`src/rtl/mult_pkg.sv`:
```
// Shared definitions for the shift-add multiplier: state encoding, default width,
// and the iteration counter width.
package mult_pkg;

    localparam int WIDTH_DEF = 4;

    typedef enum logic [1:0] {
        IDLE = 2'b00,
        RUN  = 2'b01,
        DONE = 2'b10
    } state_t;

    // Counter must hold WIDTH itself, so it needs log2(WIDTH+1) bits.
    function automatic int cnt_w(input int w);
        return $clog2(w + 1);
    endfunction

endpackage

```
`src/rtl/shift_add_multiplier_if.sv`:
```
// Request/result bundle between a multiplier client and the shift-add multiplier.
interface mult_if #(
    parameter int WIDTH = mult_pkg::WIDTH_DEF
);
    logic               start;
    logic [WIDTH-1:0]   a;
    logic [WIDTH-1:0]   b;
    logic               busy;
    logic               done;
    logic [2*WIDTH-1:0] product;

    modport master (output start, a, b, input busy, done, product);
    modport slave  (input start, a, b, output busy, done, product);
endinterface

```
`src/rtl/shift_add_multiplier_add_stage.sv`:
```
// WIDTH-bit ripple-carry adder; the per-step adder of the shift-add multiplier.
module add_stage #(
    parameter int WIDTH = 4
) (
    input  logic [WIDTH-1:0] x,
    input  logic [WIDTH-1:0] y,
    input  logic             cin,
    output logic [WIDTH-1:0] s,
    output logic             cout
);
    logic [WIDTH:0] c;

    assign c[0] = cin;

    for (genvar gi = 0; gi < WIDTH; gi++) begin : g_bit
        assign s[gi]   = x[gi] ^ y[gi] ^ c[gi];
        assign c[gi+1] = (x[gi] & y[gi]) | (c[gi] & (x[gi] ^ y[gi]));
    end

    assign cout = c[WIDTH];
endmodule

```
`src/rtl/shift_add_multiplier.sv`:
```
// Sequential unsigned multiplier: WIDTH conditional add + right-shift steps,
// using add_stage for the partial-sum addition.
module shift_add_multiplier
    import mult_pkg::*;
#(
    parameter int WIDTH = WIDTH_DEF
) (
    input  logic  clk,
    input  logic  rst_n,
    mult_if.slave bus
);
    localparam int CW = cnt_w(WIDTH);

    state_t             state, state_nx;
    logic [WIDTH-1:0]   mcand;
    logic [2*WIDTH-1:0] acc;
    logic [2*WIDTH-1:0] acc_nx;
    logic [CW-1:0]      count;
    logic [2*WIDTH-1:0] product;
    logic [WIDTH-1:0]   add_y;
    logic [WIDTH-1:0]   add_s;
    logic               add_cout;
    logic               last_step;

    assign add_y     = acc[0] ? mcand : '0;
    assign last_step = (count == CW'(1));

    add_stage #(.WIDTH(WIDTH)) u_add (
        .x    (acc[2*WIDTH-1:WIDTH]),
        .y    (add_y),
        .cin  (1'b0),
        .s    (add_s),
        .cout (add_cout)
    );

    // Carry lands in the top bit after the shift, so the sum never overflows.
    assign acc_nx = {add_cout, add_s, acc[WIDTH-1:1]};

    always_comb begin
        state_nx = state;
        unique case (state)
            IDLE:    if (bus.start) state_nx = RUN;
            RUN:     if (last_step) state_nx = DONE;
            DONE:    state_nx = IDLE;
            default: state_nx = IDLE;
        endcase
    end

    always_ff @(posedge clk or negedge rst_n) begin
        if (!rst_n) begin
            state   <= IDLE;
            mcand   <= '0;
            acc     <= '0;
            count   <= '0;
            product <= '0;
        end else begin
            state <= state_nx;
            case (state)
                IDLE: if (bus.start) begin
                    mcand <= bus.a;
                    acc   <= {{WIDTH{1'b0}}, bus.b};
                    count <= CW'(WIDTH);
                end
                RUN: begin
                    acc   <= acc_nx;
                    count <= count - CW'(1);
                    if (last_step) product <= acc_nx;
                end
                default: ;
            endcase
        end
    end

    assign bus.busy    = (state == RUN);
    assign bus.done    = (state == DONE);
    assign bus.product = product;
endmodule

```
`src/flat_wrapper.sv`:
```
// flat-port wrapper written by rule: the top's interface ports become plain ports
module shift_add_multiplier_flat import mult_pkg::*;
#(
    parameter int WIDTH = WIDTH_DEF
)
  (clk, rst_n, bus_start, bus_a, bus_b, bus_busy, bus_done, bus_product);
  mult_if #(.WIDTH(WIDTH)) bus_i ();
  input  logic clk;
  input  logic rst_n;
  input wire logic [$bits(bus_i.start)-1:0] bus_start;
  input wire logic [$bits(bus_i.a)-1:0] bus_a;
  input wire logic [$bits(bus_i.b)-1:0] bus_b;
  output wire logic [$bits(bus_i.busy)-1:0] bus_busy;
  output wire logic [$bits(bus_i.done)-1:0] bus_done;
  output wire logic [$bits(bus_i.product)-1:0] bus_product;
  assign bus_i.start = bus_start;
  assign bus_i.a = bus_a;
  assign bus_i.b = bus_b;
  assign bus_busy = bus_i.busy;
  assign bus_done = bus_i.done;
  assign bus_product = bus_i.product;
  shift_add_multiplier #(.WIDTH(WIDTH)) u_core (.clk(clk), .rst_n(rst_n), .bus(bus_i));
endmodule
```
`config.mk`:
```
export PLATFORM = asap7
export DESIGN_NAME = shift_add_multiplier_flat
export DESIGN_NICKNAME = d
export VERILOG_FILES = /design/src/rtl/mult_pkg.sv /design/src/rtl/shift_add_multiplier_if.sv /design/src/rtl/shift_add_multiplier_add_stage.sv /design/src/rtl/shift_add_multiplier.sv /design/src/flat_wrapper.sv
export SDC_FILE = /design/constraint.sdc
export NUM_CORES = 1
export LEC_CHECK = 0
export ABC_AREA = 1
export BUFFER_PORTS_ARGS = -buffer_cell BUFx4_ASAP7_75t_R
export CAP_MARGIN = 20
export CORE_MARGIN = 0.5
export CORE_UTILIZATION = 52
export CORNER = BC
export CTS_CLUSTER_SIZE = 40
export DETAILED_ROUTE_END_ITERATION = 8
export PLACE_DENSITY = 0.75
export SLEW_MARGIN = 20
export SYNTH_ARGS = -nofsm -noshare
export SYNTH_HDL_FRONTEND = slang
export SYNTH_SLANG_ARGS = --single-unit
```
`constraint.sdc`:
```
# times in ps, capacitances in fF
create_clock -name clk -period 180 [get_ports clk]
set_input_delay 9 -clock clk [delete_from_list [all_inputs] [get_ports clk]]
set_output_delay 9 -clock clk [all_outputs]
set_load 1 [all_outputs]
```
`asap7_excerpts/config.mk`:
```
# Some lines of asap7/config.mk
# The design's config.mk overrides what is set with ?=.
export DONT_USE_CELLS          = *x1p*_ASAP7* *xp*_ASAP7*
export DONT_USE_CELLS          += SDF* ICG*
export IO_PLACER_H             ?= M4
export IO_PLACER_V             ?= M5
export MIN_ROUTING_LAYER       ?= M2
export MIN_CLK_ROUTING_LAYER   ?= M4
export MAX_ROUTING_LAYER       ?= M7
```
`asap7_excerpts/tech.lef`:
```
# Some lines of asap7/lef/asap7_tech_1x_201209.lef
LAYER M2
  TYPE ROUTING ;
  DIRECTION HORIZONTAL ;
  WIDTH 0.018 ;
  PITCH 0.045 0.036 ;
END M2
LAYER M3
  TYPE ROUTING ;
  DIRECTION VERTICAL ;
  PITCH 0.036 ;
  WIDTH 0.018 ;
END M3
LAYER M4
  TYPE ROUTING ;
  DIRECTION HORIZONTAL ;
  PITCH 0.048 ;
  WIDTH 0.024 ;
END M4
LAYER M5
  TYPE ROUTING ;
  DIRECTION VERTICAL ;
  PITCH 0.048 ;
  WIDTH 0.024 ;
END M5
LAYER M6
  TYPE ROUTING ;
  DIRECTION HORIZONTAL ;
  PITCH 0.064 ;
  WIDTH 0.032 ;
END M6
LAYER M7
  TYPE ROUTING ;
  DIRECTION VERTICAL ;
  PITCH 0.064 ;
  WIDTH 0.032 ;
  TYPE ROUTING ;
  DIRECTION VERTICAL ;
END M7
# Some lines of asap7/lef/asap7sc7p5t_28_R_1x_220121a.lef
SITE asap7sc7p5t
  CLASS CORE ;
  SIZE 0.054 BY 0.270 ;
END asap7sc7p5t
```
`asap7_excerpts/setRC.tcl`:
```
# Some lines of asap7/setRC.tcl
# Resistance in kohm and capacitance in fF, per um of wire. Final timing uses extracted values instead.
set_layer_rc -layer M2 -resistance 4.62311E-02 -capacitance 1.84542E-01
set_layer_rc -layer M3 -resistance 3.63251E-02 -capacitance 1.53955E-01
set_layer_rc -layer M4 -resistance 2.03083E-02 -capacitance 1.89434E-01
set_layer_rc -layer M5 -resistance 1.93005E-02 -capacitance 1.71593E-01
set_layer_rc -layer M6 -resistance 1.18619E-02 -capacitance 1.76146E-01
set_layer_rc -layer M7 -resistance 1.25311E-02 -capacitance 1.47030E-01
set_wire_rc -signal -resistance 3.23151E-02 -capacitance 1.73323E-01
set_wire_rc -clock -resistance 5.13971E-02 -capacitance 1.44549E-01
```
`asap7_excerpts/cells.lib`:
```
/* Parts of the Liberty data used for synthesis and timing (excerpt, values as in the source). It
   holds, for a selection of cell families, the type with the most total area after synthesis (run
   1). Some cells of the worst setup path after synthesis (run 1) are included. Some of that path's
   arcs have their delay table, with only the index points near the path's slews and loads. Of an
   arc's conditions, only those that set its delay on the path are kept. Further tables are
   examples, with their first few index points only. All files have the units and conditions of the
   first. Other cells, attributes and tables are omitted. */
/* asap7/lib/NLDM/asap7sc7p5t_INVBUF_RVT_FF_nldm_220122.lib.gz */
library (asap7sc7p5t_INVBUF_RVT_FF_nldm_211120) {
  delay_model : table_lookup;
  capacitive_load_unit (1,ff);
  leakage_power_unit : "1pW";
  time_unit : "1ps";
  voltage_unit : "1V";
  nom_temperature : 0;
  nom_voltage : 0.77;
  operating_conditions (PVT_0P77V_0C) {
    process : 1;
    temperature : 0;
    voltage : 0.77;
  }
  lu_table_template (delay_template_7x7_x1) {
    variable_1 : input_net_transition;
    variable_2 : total_output_net_capacitance;
  }
  cell (INVx1_ASAP7_75t_R) {
    area : 0.04374;
    pin (Y) {
      direction : output;
      function : "!A";
      timing () {
        related_pin : "A";
        timing_sense : negative_unate;
        timing_type : combinational;
        cell_fall (delay_template_7x7_x1) {
          index_1 ("20, 40");
          index_2 ("1.44, 2.88");
          values ( \
            "10.1602, 14.3589", \
            "13.0167, 18.6943" \
          );
        }
      }
    }
    pin (A) {
      direction : input;
      capacitance : 0.683716;
    }
  }
}
/* asap7/lib/NLDM/asap7sc7p5t_OA_RVT_FF_nldm_211120.lib.gz */
library (asap7sc7p5t_OA_RVT_FF_nldm_211120) {
  lu_table_template (delay_template_7x7_x1) {
    variable_1 : input_net_transition;
    variable_2 : total_output_net_capacitance;
  }
  cell (OAI21x1_ASAP7_75t_R) {
    area : 0.11664;
    leakage_power () {
      value : 91.5746;
    }
    pin (Y) {
      direction : output;
      function : "(!A1 * !A2) + (!B)";
    }
    pin (A1) {
      direction : input;
      capacitance : 1.23921;
    }
    pin (A2) {
      direction : input;
      capacitance : 1.07892;
    }
    pin (B) {
      direction : input;
      capacitance : 1.37889;
    }
  }
  cell (OAI22x1_ASAP7_75t_R) {
    area : 0.1458;
    pin (Y) {
      direction : output;
      function : "(!A1 * !A2) + (!B1 * !B2)";
      timing () {
        related_pin : "B1";
        timing_sense : negative_unate;
        timing_type : combinational;
        when : "(A1 * A2 * !B2)";
        cell_rise (delay_template_7x7_x1) {
          index_1 ("10, 20");
          index_2 ("0.72, 1.44");
          values ( \
            "10.254, 12.1332", \
            "12.2839, 14.3653" \
          );
        }
      }
    }
    pin (A1) {
      direction : input;
      capacitance : 1.19764;
    }
    pin (A2) {
      direction : input;
      capacitance : 1.33519;
    }
    pin (B1) {
      direction : input;
      capacitance : 1.10439;
    }
    pin (B2) {
      direction : input;
      capacitance : 1.24926;
    }
  }
}
/* asap7/lib/NLDM/asap7sc7p5t_SIMPLE_RVT_FF_nldm_211120.lib.gz */
library (asap7sc7p5t_SIMPLE_RVT_FF_nldm_250407) {
  lu_table_template (delay_template_7x7) {
    variable_1 : input_net_transition;
    variable_2 : total_output_net_capacitance;
  }
  cell (AND2x2_ASAP7_75t_R) {
    area : 0.08748;
    pin (Y) {
      direction : output;
      function : "(A * B)";
      timing () {
        related_pin : "A";
        timing_sense : positive_unate;
        timing_type : combinational;
        cell_fall (delay_template_7x7) {
          index_1 ("10, 20");
          index_2 ("1.44, 2.88, 5.76");
          values ( \
            "16.4898, 18.7461, 22.5859", \
            "19.8157, 22.0731, 25.917" \
          );
        }
      }
    }
    pin (A) {
      direction : input;
      capacitance : 0.565527;
    }
    pin (B) {
      direction : input;
      capacitance : 0.577011;
    }
  }
  cell (FAx1_ASAP7_75t_R) {
    area : 0.20412;
    pin (CON) {
      direction : output;
      function : "(!A * !B) + (!A * !CI) + (!B * !CI)";
    }
    pin (SN) {
      direction : output;
      function : "(A * B * !CI) + (A * !B * CI) + (!A * B * CI) + (!A * !B * !CI)";
      timing () {
        related_pin : "CON";
        timing_sense : negative_unate;
        timing_type : combinational_rise;
        when : "(!A * !B * CI)";
        cell_rise (delay_template_7x7) {
          index_1 ("20, 40, 80");
          index_2 ("0.72, 1.44");
          values ( \
            "12.8218, 16.15", \
            "16.6515, 21.0538", \
            "21.8325, 27.6352" \
          );
        }
      }
    }
    pin (A) {
      direction : input;
      capacitance : 2.04328;
    }
    pin (B) {
      direction : input;
      capacitance : 2.24198;
    }
    pin (CI) {
      direction : input;
      capacitance : 1.65129;
    }
  }
  cell (NOR2x1_ASAP7_75t_R) {
    area : 0.08748;
    cell_leakage_power : 45.8729;
    leakage_power () {
      value : 45.8729;
    }
    pin (Y) {
      direction : output;
      function : "(!A * !B)";
    }
    pin (A) {
      direction : input;
      capacitance : 1.08944;
    }
    pin (B) {
      direction : input;
      capacitance : 1.10419;
    }
  }
}
/* asap7/lib/NLDM/asap7sc7p5t_SEQ_RVT_FF_nldm_220123.lib */
library (asap7sc7p5t_SEQ_RVT_FF_nldm_220123) {
  lu_table_template (delay_template_7x7) {
    variable_1 : input_net_transition;
    variable_2 : total_output_net_capacitance;
  }
  power_lut_template (passive_power_template_7x1) {
    variable_1 : input_transition_time;
  }
  cell (DFFASRHQNx1_ASAP7_75t_R) {
    area : 0.37908;
    leakage_power () {
      value : 190.671;
    }
    pin (QN) {
      direction : output;
      function : "IQN";
      timing () {
        related_pin : "CLK";
        timing_sense : non_unate;
        timing_type : rising_edge;
        cell_rise (delay_template_7x7) {
          index_1 ("5, 10");
          index_2 ("2.88, 5.76");
          values ( \
            "46.3054, 55.9834", \
            "47.8334, 57.5094" \
          );
        }
      }
    }
    pin (CLK) {
      direction : input;
      capacitance : 0.503152;
      internal_power () {
        when : "(!D * !RESETN * !SETN * !QN)";
        rise_power (passive_power_template_7x1) {
          index_1 ("5, 10");
          values ( \
            "0.3345, 0.32966" \
          );
        }
      }
    }
    pin (D) {
      direction : input;
      capacitance : 0.623429;
    }
    pin (RESETN) {
      direction : input;
      capacitance : 0.802909;
    }
    pin (SETN) {
      direction : input;
      capacitance : 1.16446;
    }
    ff (IQN,IQNN) {
      clear : "!SETN";
      clocked_on : "CLK";
      next_state : "!D";
      preset : "!RESETN";
    }
  }
}
```
# The excerpt's cells in the synthesized netlist (run 1)
[synth_cells_by_type]
columns = ["cell", "count", "total_area_um2"]
rows = [
  ["DFFASRHQNx1", 25, 9.477],
  ["OAI21x1", 18, 2.100],
  ["NOR2x1", 15, 1.312],
  ["INVx1", 24, 1.050],
  ["FAx1", 3, 0.612],
  ["OAI22x1", 4, 0.583],
  ["AND2x2", 1, 0.087],
  ["other types (18)", 47, 5.059],
  ["all cells", 137, 20.281],
]

# Worst setup path after synthesis (run 1), arc by arc
# OpenSTA, ideal clock, no wires.
[synth_launch]
path_kind = "register to register"
launch_clock_arrival_ps = 0.0
[synth_path_arcs]
columns = ["cell", "pins", "edge_in_out", "input_transition_ps", "load_fF", "arc_delay_ps"]
rows = [
  ["DFFASRHQNx1", "CLK -> QN", "rise -> rise", 0.0, 4.00, 48.5],
  ["NOR2x1", "B -> Y", "rise -> fall", 33.8, 1.55, 13.9],
  ["AND2x2", "A -> Y", "fall -> fall", 15.9, 1.65, 18.8],
  ["FAx1", "CI -> CON", "fall -> rise", 7.9, 0.68, 14.1],
  ["INVx1", "A -> Y", "rise -> fall", 25.5, 1.65, 11.6],
  ["FAx1", "CI -> CON", "fall -> rise", 14.1, 2.24, 24.3],
  ["FAx1", "B -> CON", "rise -> fall", 41.3, 0.68, 20.6],
  ["FAx1", "CON -> SN", "fall -> rise", 24.7, 0.68, 13.5],
  ["INVx1", "A -> Y", "rise -> fall", 27.9, 2.33, 14.2],
  ["OAI22x1", "B1 -> Y", "fall -> rise", 17.7, 0.62, 11.5],
]
[synth_path_end]
arrival_ps = 191.2
t_required_ps = 164.4
setup_slack_ps = -26.8

==> results of run 1 <==
-- worst min-delay path: stages --
cell	delay (ps)
BUFx2_ASAP7_75t_R	10
BUFx4_ASAP7_75t_R	16
BUFx2_ASAP7_75t_R	37
-- cell families after synthesis --
family / Yosys count / synth area share
compound gates: 35 / 0.1963
xor+xnor: 1 / 0.007908
fa+ha+maj: 3 / 0.03019
buf+inv: 34 / 0.1050
flops: 25 / 0.4673
other cells: 1 / 0.002157
simple gates: 38 / 0.1912
-- per-stage QoR --
stage / setup TNS, ps / cell area [um2]
3_5_place_dp: -72.06 / 24.83
5_1_grt: -159.1 / 26.56
6_report: -106.2 / 26.56
2_1_floorplan: -60.73 / 21.33
4_1_cts: -102.8 / 26.26
3_3_place_gp: -54.46 / 24.83
-- power groups by stage --
| stage | combinational [mW] | sequential (mW) | clock, mW |
|---|---|---|---|
| 2_1_floorplan | 0.548 | 0.413 | 0 |
| 3_3_place_gp | 0.673 | 0.420 | 0 |
| 3_5_place_dp | 0.682 | 0.423 | 0 |
| 4_1_cts | 0.711 | 0.416 | 0.126 |
| 5_1_grt | 0.747 | 0.422 | 0.131 |
| 6_report | 0.716 | 0.416 | 0.124 |
-- layer usage --
metal	wire length, um	up-vias
M1	-	532
M2	117	769
M3	185	60
M4	20	19
M5	15	0
M6	0	0
M7	0	-
-- cell usage after synthesis (all sizes together) --
| cell type | count | area share |
|---|---|---|
| AND2 | 1 | 0.0043 |
| AND3 | 2 | 0.0086 |
| AND4 | 3 | 0.015 |
| AO21 | 7 | 0.030 |
| AOI21 | 5 | 0.029 |
| BUF | 4 | 0.030 |
| DFFASRHQN | 25 | 0.47 |
| FA | 3 | 0.030 |
| INV | 30 | 0.075 |
| NAND2 | 13 | 0.065 |
| NAND3 | 2 | 0.022 |
| NOR2 | 16 | 0.072 |
| OA21 | 1 | 0.0050 |
| OAI21 | 18 | 0.10 |
| OAI22 | 4 | 0.029 |
| OR2 | 1 | 0.0043 |
| TIEHI | 1 | 0.0022 |
| XOR2 | 1 | 0.0079 |
-- cells in the final DEF, fill, tap and decap left out, drive strengths merged, types with 2 or more instances in the layout --
master      n
TIEHI      25
AND3        2
OAI21      18
BUF        50
AND4        3
NOR2       16
AOI21       5
INV        30
NAND3       2
NAND2      13
DFFASRHQN  25
FA          3
AO21        7
OAI22       4
-- repair_timing --
action | 4_1_cts | 5_1_grt
hold buffers | 11 | 3
setup buffers | 2 | 1
resized for setup | 0 | 0
endpoints found under the hold margin | 31 | 3
endpoints found under the setup margin | 6 | 6
pin swaps | 5 | 0
-- registers in the layout (all words and copies together), names as in the netlist --
register and flops:
u_core.count 3, u_core.acc 8, u_core.mcand 4, u_core.state 2, u_core.bus.product 8
-- layout make-up --
type                       count  area (um2)
clock buffer                   4      0.4520
timing repair buffer          46       4.112
tap                           44       1.283
sequential                    25       9.477
inverter                      30       1.516
multi-input combinational     77       8.631
tie                           25       1.094
fill                         196       10.00
-- final timing paths --
check | start | end | slack, ps
max | u_core.acc[0] | u_core.acc[6] | -28
max reg2reg | u_core.acc[0] | u_core.acc[6] | -28
max in group asynchronous | rst_n | u_core.bus.product[6] | 153
min reg2reg | u_core.acc[6] | u_core.acc[6] | 40
min | rst_n | u_core.count[1] | 5
min in group clk | bus_b[3] | u_core.acc[3] | 9
==> summary.txt, run 1 <==
Ports placed on the boundary = 21
Global route overflow = 0
# port buffers = 20
M2 usage = 0.1949
Logic depth of the worst path, buffers included = 8
Root Buffer = BUFx2_ASAP7_75t_R
Worst relative slew slack = 0.7448
Worst IR Drop VDD = 12.55 mV
Crit-path slowest cell = DFFASRHQNx1_ASAP7_75t_R
Vias in the first global route = 1333
Fraction of power spent switching nets = 0.4375
First-iteration detailed-routing DRC count = 24
Row count = 22
Drt first pass iters = 2
Overall power consumption = 1.256 mW
Setup repair after global routing missed its margin = true
Internal power summed over all cells = 0.7065 mW
Length in cells of the worst reg-to-reg path = 8
Vias after detailed routing = 1380
CP max stage delay = 54 ps
CP Cell Sequence = NOR2x1, AND2x2, FAx1, INVx1, FAx1, FAx1, INVx1, OAI22x1
Total track usage = 0.08806
Critical path class = register to register
Maximum clock skew at final layout = 3.719 ps
Most Frequent Cell on Critical Path = FAx1_ASAP7_75t_R
Buffers and inverters on the worst path = 2
Total count of hold-check failures in the final report = 0
Clk buf depth = 2
Cells after Synth = 137
WL/cell = 1.355 um
Hold_ws = 5.500 ps
Final standard cell utilization of the core = 0.7265
GRT Max-Usage Layer = M2
DRT Wirelength = 340 um
Register area share after synthesis = 0.4673
Residual antenna-violating net count after detailed routing = 0
Post-detailed-placement half-perimeter wirelength = 260.4 um
M3 routing resource usage after global routing = 0.1873
Share of the cycle needed by the critical path after routing = 1.157
Number of CTS-inserted buffers = 3
Num Clock Sinks = 25
Final setup violation count = 6
Post-placement worst setup slack = -23.82 ps
Net switching component of the power = 0.5495 mW
Min-Delay Path Class = primary input to asynchronous set/reset pin
Crit path setup slack, layout = -28.23 ps
Wire length of the first global-routing pass = 552 um
Yosys warning total = 1
Critical path arrival = 231 ps
Distinct cells, synth = 25
Crit path max-delay family = adder cells
Critical path required time = 203 ps
Last weighted congestion value of the routability-driven placer = 0.4914
Count of final max-slew check failures = 0
Initial Utilization = 0.5546
Biggest fanout along the worst timing path = 3
Overall die height = 7.245 um
CORE AREA = 36.57 um2
Transition time at the pin with the least slew margin = 81.67 ps
Total standard cell area after synthesis = 20.28 um2
Global Route M4 Usage = 0.01479
CP Capture Type = register
Max-cap violation count = 0
Clock tree from TritonCTS = done
Avg Vias per Cell = 5.498
Htree depth = 1
Source-to-sink clock delay at the later pin of the worst-skew pair = 37 ps
Critical Path Source Type = register
Cell leakage power = 12.66 nW
Register bit total from synthesis = 25
Violations in the final reports = negative setup slack
Cell count after placement = 230
X dimension of the die = 7.245 um
Clock-pin slew on the worst setup and hold paths = 31 ps
Inserted Diodes = 0
Relative contribution of sequential cells to total power = 0.331
Die footprint = 52.49 um2
Layout area overhead = 30.98%
Proportion of power drawn by combinational gates = 0.570
Mean instance size in the synthesized netlist = 0.1480 um2
Nets@finish = 222
Fraction of layout instances using a drive strength above 1 = 0.3140
Run status = finished with violations
Power density relative to cell area = 47280 mW/mm2
Residual DRC = 0
Final worst path period need = 208.2 ps
Highest Clock Rate = 4802 MHz
Largest net degree at the start of global routing = 26
Number of cells in the finished layout apart from fillers = 251
Clock group share of total power = 0.099
Power figures use the tool's default switching activity.
==> run 2, diff against run 1 <==
==> constraint.sdc (replaced) <==
# times in ps, capacitances in fF
create_clock -name clk -period 180 [get_ports clk]
set_input_delay 36 -clock clk [delete_from_list [all_inputs] [get_ports clk]]
set_output_delay 36 -clock clk [all_outputs]
set_load 1 [all_outputs]
==> summary.txt, run 2 (same netlist as run 1, synthesis figures left out) <==
Critical path arrival = 227 ps (was 231 ps)
Vias after detailed routing = 1279 (was 1380)
Avg Vias per Cell = 5.351 (was 5.498)
Inserted Diodes = 0 (unchanged)
Htree depth = 1 (unchanged)
Ports placed on the boundary = 21 (unchanged)
Critical path class = register to register (unchanged)
Num Clock Sinks = 25 (unchanged)
CP Capture Type = register (unchanged)
Total count of hold-check failures in the final report = 0 (unchanged)
Worst IR Drop VDD = 12.69 mV (was 12.55 mV)
Transition time at the pin with the least slew margin = 58.39 ps (was 81.67 ps)
Registers with the highest flip-flop counts = u_core.acc (8), u_core.bus.product (8), u_core.mcand (4) (unchanged)
X dimension of the die = 7.245 um (unchanged)
Placed cell areas = 24.74 um2 (was 24.83 um2)
Final setup violation count = 6 (unchanged)
Die footprint = 52.49 um2 (unchanged)
Power density relative to cell area = 48620 mW/mm2 (was 47280 mW/mm2)
Total area of multi-input combinational cells = 8.631 um2 (unchanged)
Total track usage = 0.08617 (was 0.08806)
Fillers = 187 (was 196)
Global route overflow = 0 (unchanged)
DRT Wirelength = 319 um (was 340 um)
Crit path setup slack, layout = -22.93 ps (was -28.23 ps)
Root Buffer = BUFx2_ASAP7_75t_R (unchanged)
Post-detailed-placement half-perimeter wirelength = 242.8 um (was 260.4 um)
Residual antenna-violating net count after detailed routing = 0 (unchanged)
Drt first pass iters = 2 (unchanged)
Setup repair after global routing missed its margin = true (unchanged)
Biggest fanout along the worst timing path = 3 (unchanged)
Clk buf depth = 2 (unchanged)
WL/cell = 1.335 um (was 1.355 um)
Share of the cycle needed by the critical path after routing = 1.127 (was 1.157)
Critical Path Source Type = register (unchanged)
Count of final max-slew check failures = 0 (unchanged)
Crit Reg-Reg Endpoint = u_core.acc[6] (unchanged)
Clock tree from TritonCTS = done (unchanged)
Crit. Startpoint = u_core.acc[0] (unchanged)
Area taken by flip-flops and latches = 9.477 um2 (unchanged)
Total routed wire length on the M2 layer = 117 um (unchanged)
Hold_ws = 11.50 ps (was 5.500 ps)
Overall die height = 7.245 um (unchanged)
Vias in the first global route = 1285 (was 1333)
Worst relative slew slack = 0.8175 (was 0.7448)
Worst reg2reg startpoint = u_core.acc[0] (unchanged)
Final worst path period need = 202.9 ps (was 208.2 ps)
Wire length of the first global-routing pass = 549 um (was 552 um)
Final standard cell utilization of the core = 0.7069 (was 0.7265)
Top Metal Used = M5 (unchanged)
M4 wire length = 16 um (was 20 um)
Most frequent cells in the layout = DFFASRHQNx1_ASAP7_75t_R (25), TIEHIx1_ASAP7_75t_R (25), INVx1_ASAP7_75t_R (24), BUFx4_ASAP7_75t_R (20), OAI21x1_ASAP7_75t_R (18) (unchanged)
Largest net degree at the start of global routing = 26 (unchanged)
Cell leakage power = 12.43 nW (was 12.66 nW)
CORE AREA = 36.57 um2 (unchanged)
Highest Clock Rate = 4928 MHz (was 4802 MHz)
Last weighted congestion value of the routability-driven placer = 0.4893 (was 0.4914)
Fraction of layout instances using a drive strength above 1 = 0.2718 (was 0.3140)
Run status = finished with violations (unchanged)
Layout area overhead = 27.46% (was 30.98%)
Initial Utilization = 0.5546 (unchanged)
Source-to-sink clock delay at the later pin of the worst-skew pair = 37 ps (about the same)
Max-cap violation count = 0 (unchanged)
First-iteration detailed-routing DRC count = 6 (was 24)
Row count = 22 (unchanged)
Number of CTS-inserted buffers = 3 (unchanged)
Final non-filler cell area = 25.85 um2 (was 26.56 um2)
# port buffers = 20 (unchanged)
Maximum clock skew at final layout = 3.919 ps (was 3.719 ps)
Reg2reg setup slack = -23 ps (was -28 ps)
Min-Delay Path Class = primary input to asynchronous set/reset pin (unchanged)
Violations in the final reports = negative setup slack (unchanged)
Post-placement worst setup slack = -21.88 ps (was -23.82 ps)
Clock-pin slew on the worst setup and hold paths = 31 ps (about the same)
Residual DRC = 0 (unchanged)
M3 wire length = 175 um (was 185 um)
Nets@finish = 210 (was 222)
Critical path required time = 204 ps (was 203 ps)
Length in cells of the worst reg-to-reg path = 8 (unchanged)
[run 2: power breakdown]
group,switching (mW),leakage (nW),internal [mW],total (mW)
combinational,0.409,9.23,0.315,0.724
clock,0.0635,0.359,0.0606,0.124
sequential,0.0735,2.85,0.335,0.409
total,0.546,12.4,0.711,1.26
[run 2: how the worst max path moves through the flow]
stage | endpoint | slack, ps | depth (start not counted)
6_report | u_core.acc[6] | -23 | 8
5_1_grt | u_core.acc[6] | -31 | 8
4_1_cts | u_core.acc[6] | -24 | 8
3_5_place_dp | u_core.acc[6] | -22 | 8
3_3_place_gp | u_core.acc[6] | -20 | 8
2_1_floorplan | u_core.acc[6] | -23 | 8
[run 2: layout make-up]
cell class,count,area share
clock buffers,4,0.01748
inverters,30,0.05866
multi-input cells,77,0.3339
flip-flops and latches,25,0.3666
well taps,44,0.04963
tie cells,25,0.04230
repair buffers,34,0.1314
[run 2: metrics by stage]
stage,TNS (ps),cells,power [mW]
floorplan,-60.73,161,0.9610
global placement,-53.25,229,1.087
detailed placement,-66.24,229,1.095
CTS,-84.09,239,1.262
global route,-124.6,239,1.303
finish,-81.24,239,1.257
[run 2: what timing repair did]
item | CTS | global route
endpoints found under the hold margin | 0 | 5
gates resized for setup | 3 | 1
hold buffers | 0 | 1
pin swaps | 6 | 0
setup buffers | 6 | 0
endpoints found under the setup margin | 8 | 10
[run 2: worst max-delay path, cell delays in order (launching register included)]
cell	delay (ps)
DFFASRHQNx1_ASAP7_75t_R	53
NOR2x1_ASAP7_75t_R	13
AND2x2_ASAP7_75t_R	17
FAx1_ASAP7_75t_R	14
INVx1_ASAP7_75t_R	12
FAx1_ASAP7_75t_R	24
FAx1_ASAP7_75t_R	31
INVx1_ASAP7_75t_R	14
OAI22x1_ASAP7_75t_R	12
[run 2: metal layers]
layer / track usage / up-vias
M7: 0 / -
M6: 0 / 0
M5: 0.02877 / 0
M4: 0.01808 / 19
M3: 0.1822 / 52
M2: 0.1921 / 700
M1: - / 508
==> run 3, diff against run 2 <==
--- a/config.mk
+++ b/config.mk
@@ -8,6 +8,7 @@
 export ABC_AREA = 1
 export BUFFER_PORTS_ARGS = -buffer_cell BUFx4_ASAP7_75t_R
 export CAP_MARGIN = 20
+export CORE_ASPECT_RATIO = 1.25
 export CORE_MARGIN = 0.5
 export CORE_UTILIZATION = 52
 export CORNER = BC
==> summary.txt, run 3 (same netlist as run 1, synthesis figures left out) <==
Num Clock Sinks = 25 (unchanged)
Vias in the first global route = 1411 (was 1285)
Reg2reg setup slack = -25 ps (was -23 ps)
X dimension of the die = 6.585 um (was 7.245 um)
Drt first pass iters = 3 (was 2)
Length in cells of the worst reg-to-reg path = 8 (unchanged)
Total count of hold-check failures in the final report = 0 (unchanged)
Clock tree from TritonCTS = done (unchanged)
Row count = 25 (was 22)
Fraction of layout instances using a drive strength above 1 = 0.3107 (was 0.2718)
Cell leakage power = 13.23 nW (was 12.43 nW)
Layout area overhead = 32.64% (was 27.46%)
Worst reg2reg startpoint = u_core.acc[0] (unchanged)
Root Buffer = BUFx2_ASAP7_75t_R (unchanged)
Overall die height = 7.981 um (was 7.245 um)
Worst IR Drop VDD = 17.85 mV (was 12.69 mV)
Fillers = 190 (was 187)
Post-route setup TNS = -79.74 ps (was -81.24 ps)
Worst relative slew slack = 0.8394 (was 0.8175)
Registers with the highest flip-flop counts = u_core.acc (8), u_core.bus.product (8), u_core.mcand (4) (unchanged)
Post-detailed-placement half-perimeter wirelength = 255.4 um (was 242.8 um)
Clk buf depth = 2 (unchanged)
Htree depth = 1 (unchanged)
Number of CTS-inserted buffers = 3 (unchanged)
Inserted Diodes = 0 (unchanged)
Initial Utilization = 0.5455 (was 0.5546)
Avg Vias per Cell = 5.234 (was 5.351)
Final setup violation count = 6 (unchanged)
Transition time at the pin with the least slew margin = 51.38 ps (was 58.39 ps)
Crit path setup slack, layout = -24.80 ps (was -22.93 ps)
Critical path required time = 203 ps (was 204 ps)
Max-cap violation count = 0 (unchanged)
Min-Delay Path Class = primary input to asynchronous set/reset pin (unchanged)
Last weighted congestion value of the routability-driven placer = 0.4845 (was 0.4893)
Vias after detailed routing = 1340 (was 1279)
Critical Path Source Type = register (unchanged)
Nets@finish = 221 (was 210)
DRT Wirelength = 338 um (was 319 um)
Largest net degree at the start of global routing = 26 (unchanged)
Global route overflow = 0 (unchanged)
Residual DRC = 0 (unchanged)
CORE AREA = 37.18 um2 (was 36.57 um2)
Total track usage = 0.08513 (was 0.08617)
Most frequent cells in the layout = DFFASRHQNx1_ASAP7_75t_R (25), TIEHIx1_ASAP7_75t_R (25), INVx1_ASAP7_75t_R (24), BUFx3_ASAP7_75t_R (23), BUFx4_ASAP7_75t_R (20) (was DFFASRHQNx1_ASAP7_75t_R (25), TIEHIx1_ASAP7_75t_R (25), INVx1_ASAP7_75t_R (24), BUFx4_ASAP7_75t_R (20), OAI21x1_ASAP7_75t_R (18))
Crit Reg-Reg Endpoint = u_core.acc[6] (unchanged)
Power density relative to cell area = 48370 mW/mm2 (was 48620 mW/mm2)
Share of the cycle needed by the critical path after routing = 1.138 (was 1.127)
Area taken by flip-flops and latches = 9.477 um2 (unchanged)
Die footprint = 52.55 um2 (was 52.49 um2)
# port buffers = 20 (unchanged)
Total area of multi-input combinational cells = 8.719 um2 (was 8.631 um2)
Run status = finished with violations (unchanged)
Clock-pin slew on the worst setup and hold paths = 29 ps (was 31 ps)
Count of final max-slew check failures = 0 (unchanged)
Residual antenna-violating net count after detailed routing = 0 (unchanged)
Ports placed on the boundary = 21 (unchanged)
Setup repair after global routing missed its margin = true (unchanged)
Hold_ws = 2.907 ps (was 11.50 ps)
Final worst path period need = 204.8 ps (was 202.9 ps)
Final non-filler cell area = 26.90 um2 (was 25.85 um2)
Placed cell areas = 25.00 um2 (was 24.74 um2)
Critical path class = register to register (unchanged)
CP Capture Type = register (unchanged)
First-iteration detailed-routing DRC count = 34 (was 6)
Wire length of the first global-routing pass = 570 um (was 549 um)
Biggest fanout along the worst timing path = 3 (unchanged)
Source-to-sink clock delay at the later pin of the worst-skew pair = 36 ps (was 37 ps)
Violations in the final reports = negative setup slack (unchanged)
Highest Clock Rate = 4883 MHz (was 4928 MHz)
WL/cell = 1.320 um (was 1.335 um)
Critical path arrival = 227 ps (about the same)
Maximum clock skew at final layout = 3.114 ps (was 3.919 ps)
==> run 3: cell count changes in the layout (fill, tap and decap cells not counted), sizes merged <==
cell / delta
BUF: +11
==> run 3: cell type report <==
cell class	instances	share of cell area
Clock buffer	4	0.01084
Inverter	30	0.05637
Tap cell	50	0.05420
Multi-Input combinational cell	77	0.3241
Sequential cell	25	0.3523
Tie cell	25	0.04065
Timing Repair Buffer	45	0.1615
==> run 3: where the power goes <==
| part | switching [mW] | internal [mW] | leakage (nW) |
|---|---|---|---|
| sequential | 0.0740 | 0.335 | 2.85 |
| clock | 0.0596 | 0.0299 | 0.174 |
| combinational | 0.426 | 0.376 | 10.2 |
==> run 3: worst max path at each step <==
| stage | startpoint | end | slack (ps) | depth (start not counted) |
|---|---|---|---|---|
| floorplan | u_core.acc[0] | u_core.acc[6] | -23 | 8 |
| detailed placement | u_core.acc[0] | u_core.acc[6] | -22 | 8 |
| global route | u_core.acc[0] | u_core.acc[6] | -35 | 8 |
| finish | u_core.acc[0] | u_core.acc[6] | -25 | 8 |
| global placement | u_core.acc[0] | u_core.acc[6] | -19 | 8 |
| CTS | u_core.acc[0] | u_core.acc[6] | -25 | 8 |
==> run 3: per-layer routing <==
layer | track usage | wire length [um]
M7 | 0 | 0
M6 | 0 | 0
M5 | 0.03294 | 16
M4 | 0.02041 | 20
M3 | 0.1873 | 193
M2 | 0.1689 | 108
==> run 3: what timing repair did <==
action | 4_1_cts | 5_1_grt
setup buffers | 6 | 10
endpoints found under the hold margin | 0 | 0
gates cloned | 0 | 0
pin swaps | 4 | 2
hold buffers | 0 | 0
endpoints found under the setup margin | 8 | 7
resized for setup | 3 | 1
==> run 3: critical path, stage by stage (launching register included) <==
cell	delay, ps
DFFASRHQNx1_ASAP7_75t_R	53
NOR2x1_ASAP7_75t_R	13
AND2x2_ASAP7_75t_R	17
FAx1_ASAP7_75t_R	15
INVx1_ASAP7_75t_R	12
FAx1_ASAP7_75t_R	24
FAx1_ASAP7_75t_R	32
INVx1_ASAP7_75t_R	14
OAI22x1_ASAP7_75t_R	12
==> run 3: metrics by stage <==
stage | instances | worst slack (ps) | total power [mW] | util
after floorplan | 161 | -22.63 | 0.9610 | -
after global placement | 236 | -18.80 | 1.100 | 0.6725
after detailed placement | 236 | -22.17 | 1.113 | 0.6725
after CTS | 246 | -25.15 | 1.246 | 0.6976
after global routing | 256 | -34.81 | 1.349 | 0.7235
final | 256 | -24.80 | 1.301 | 0.7235
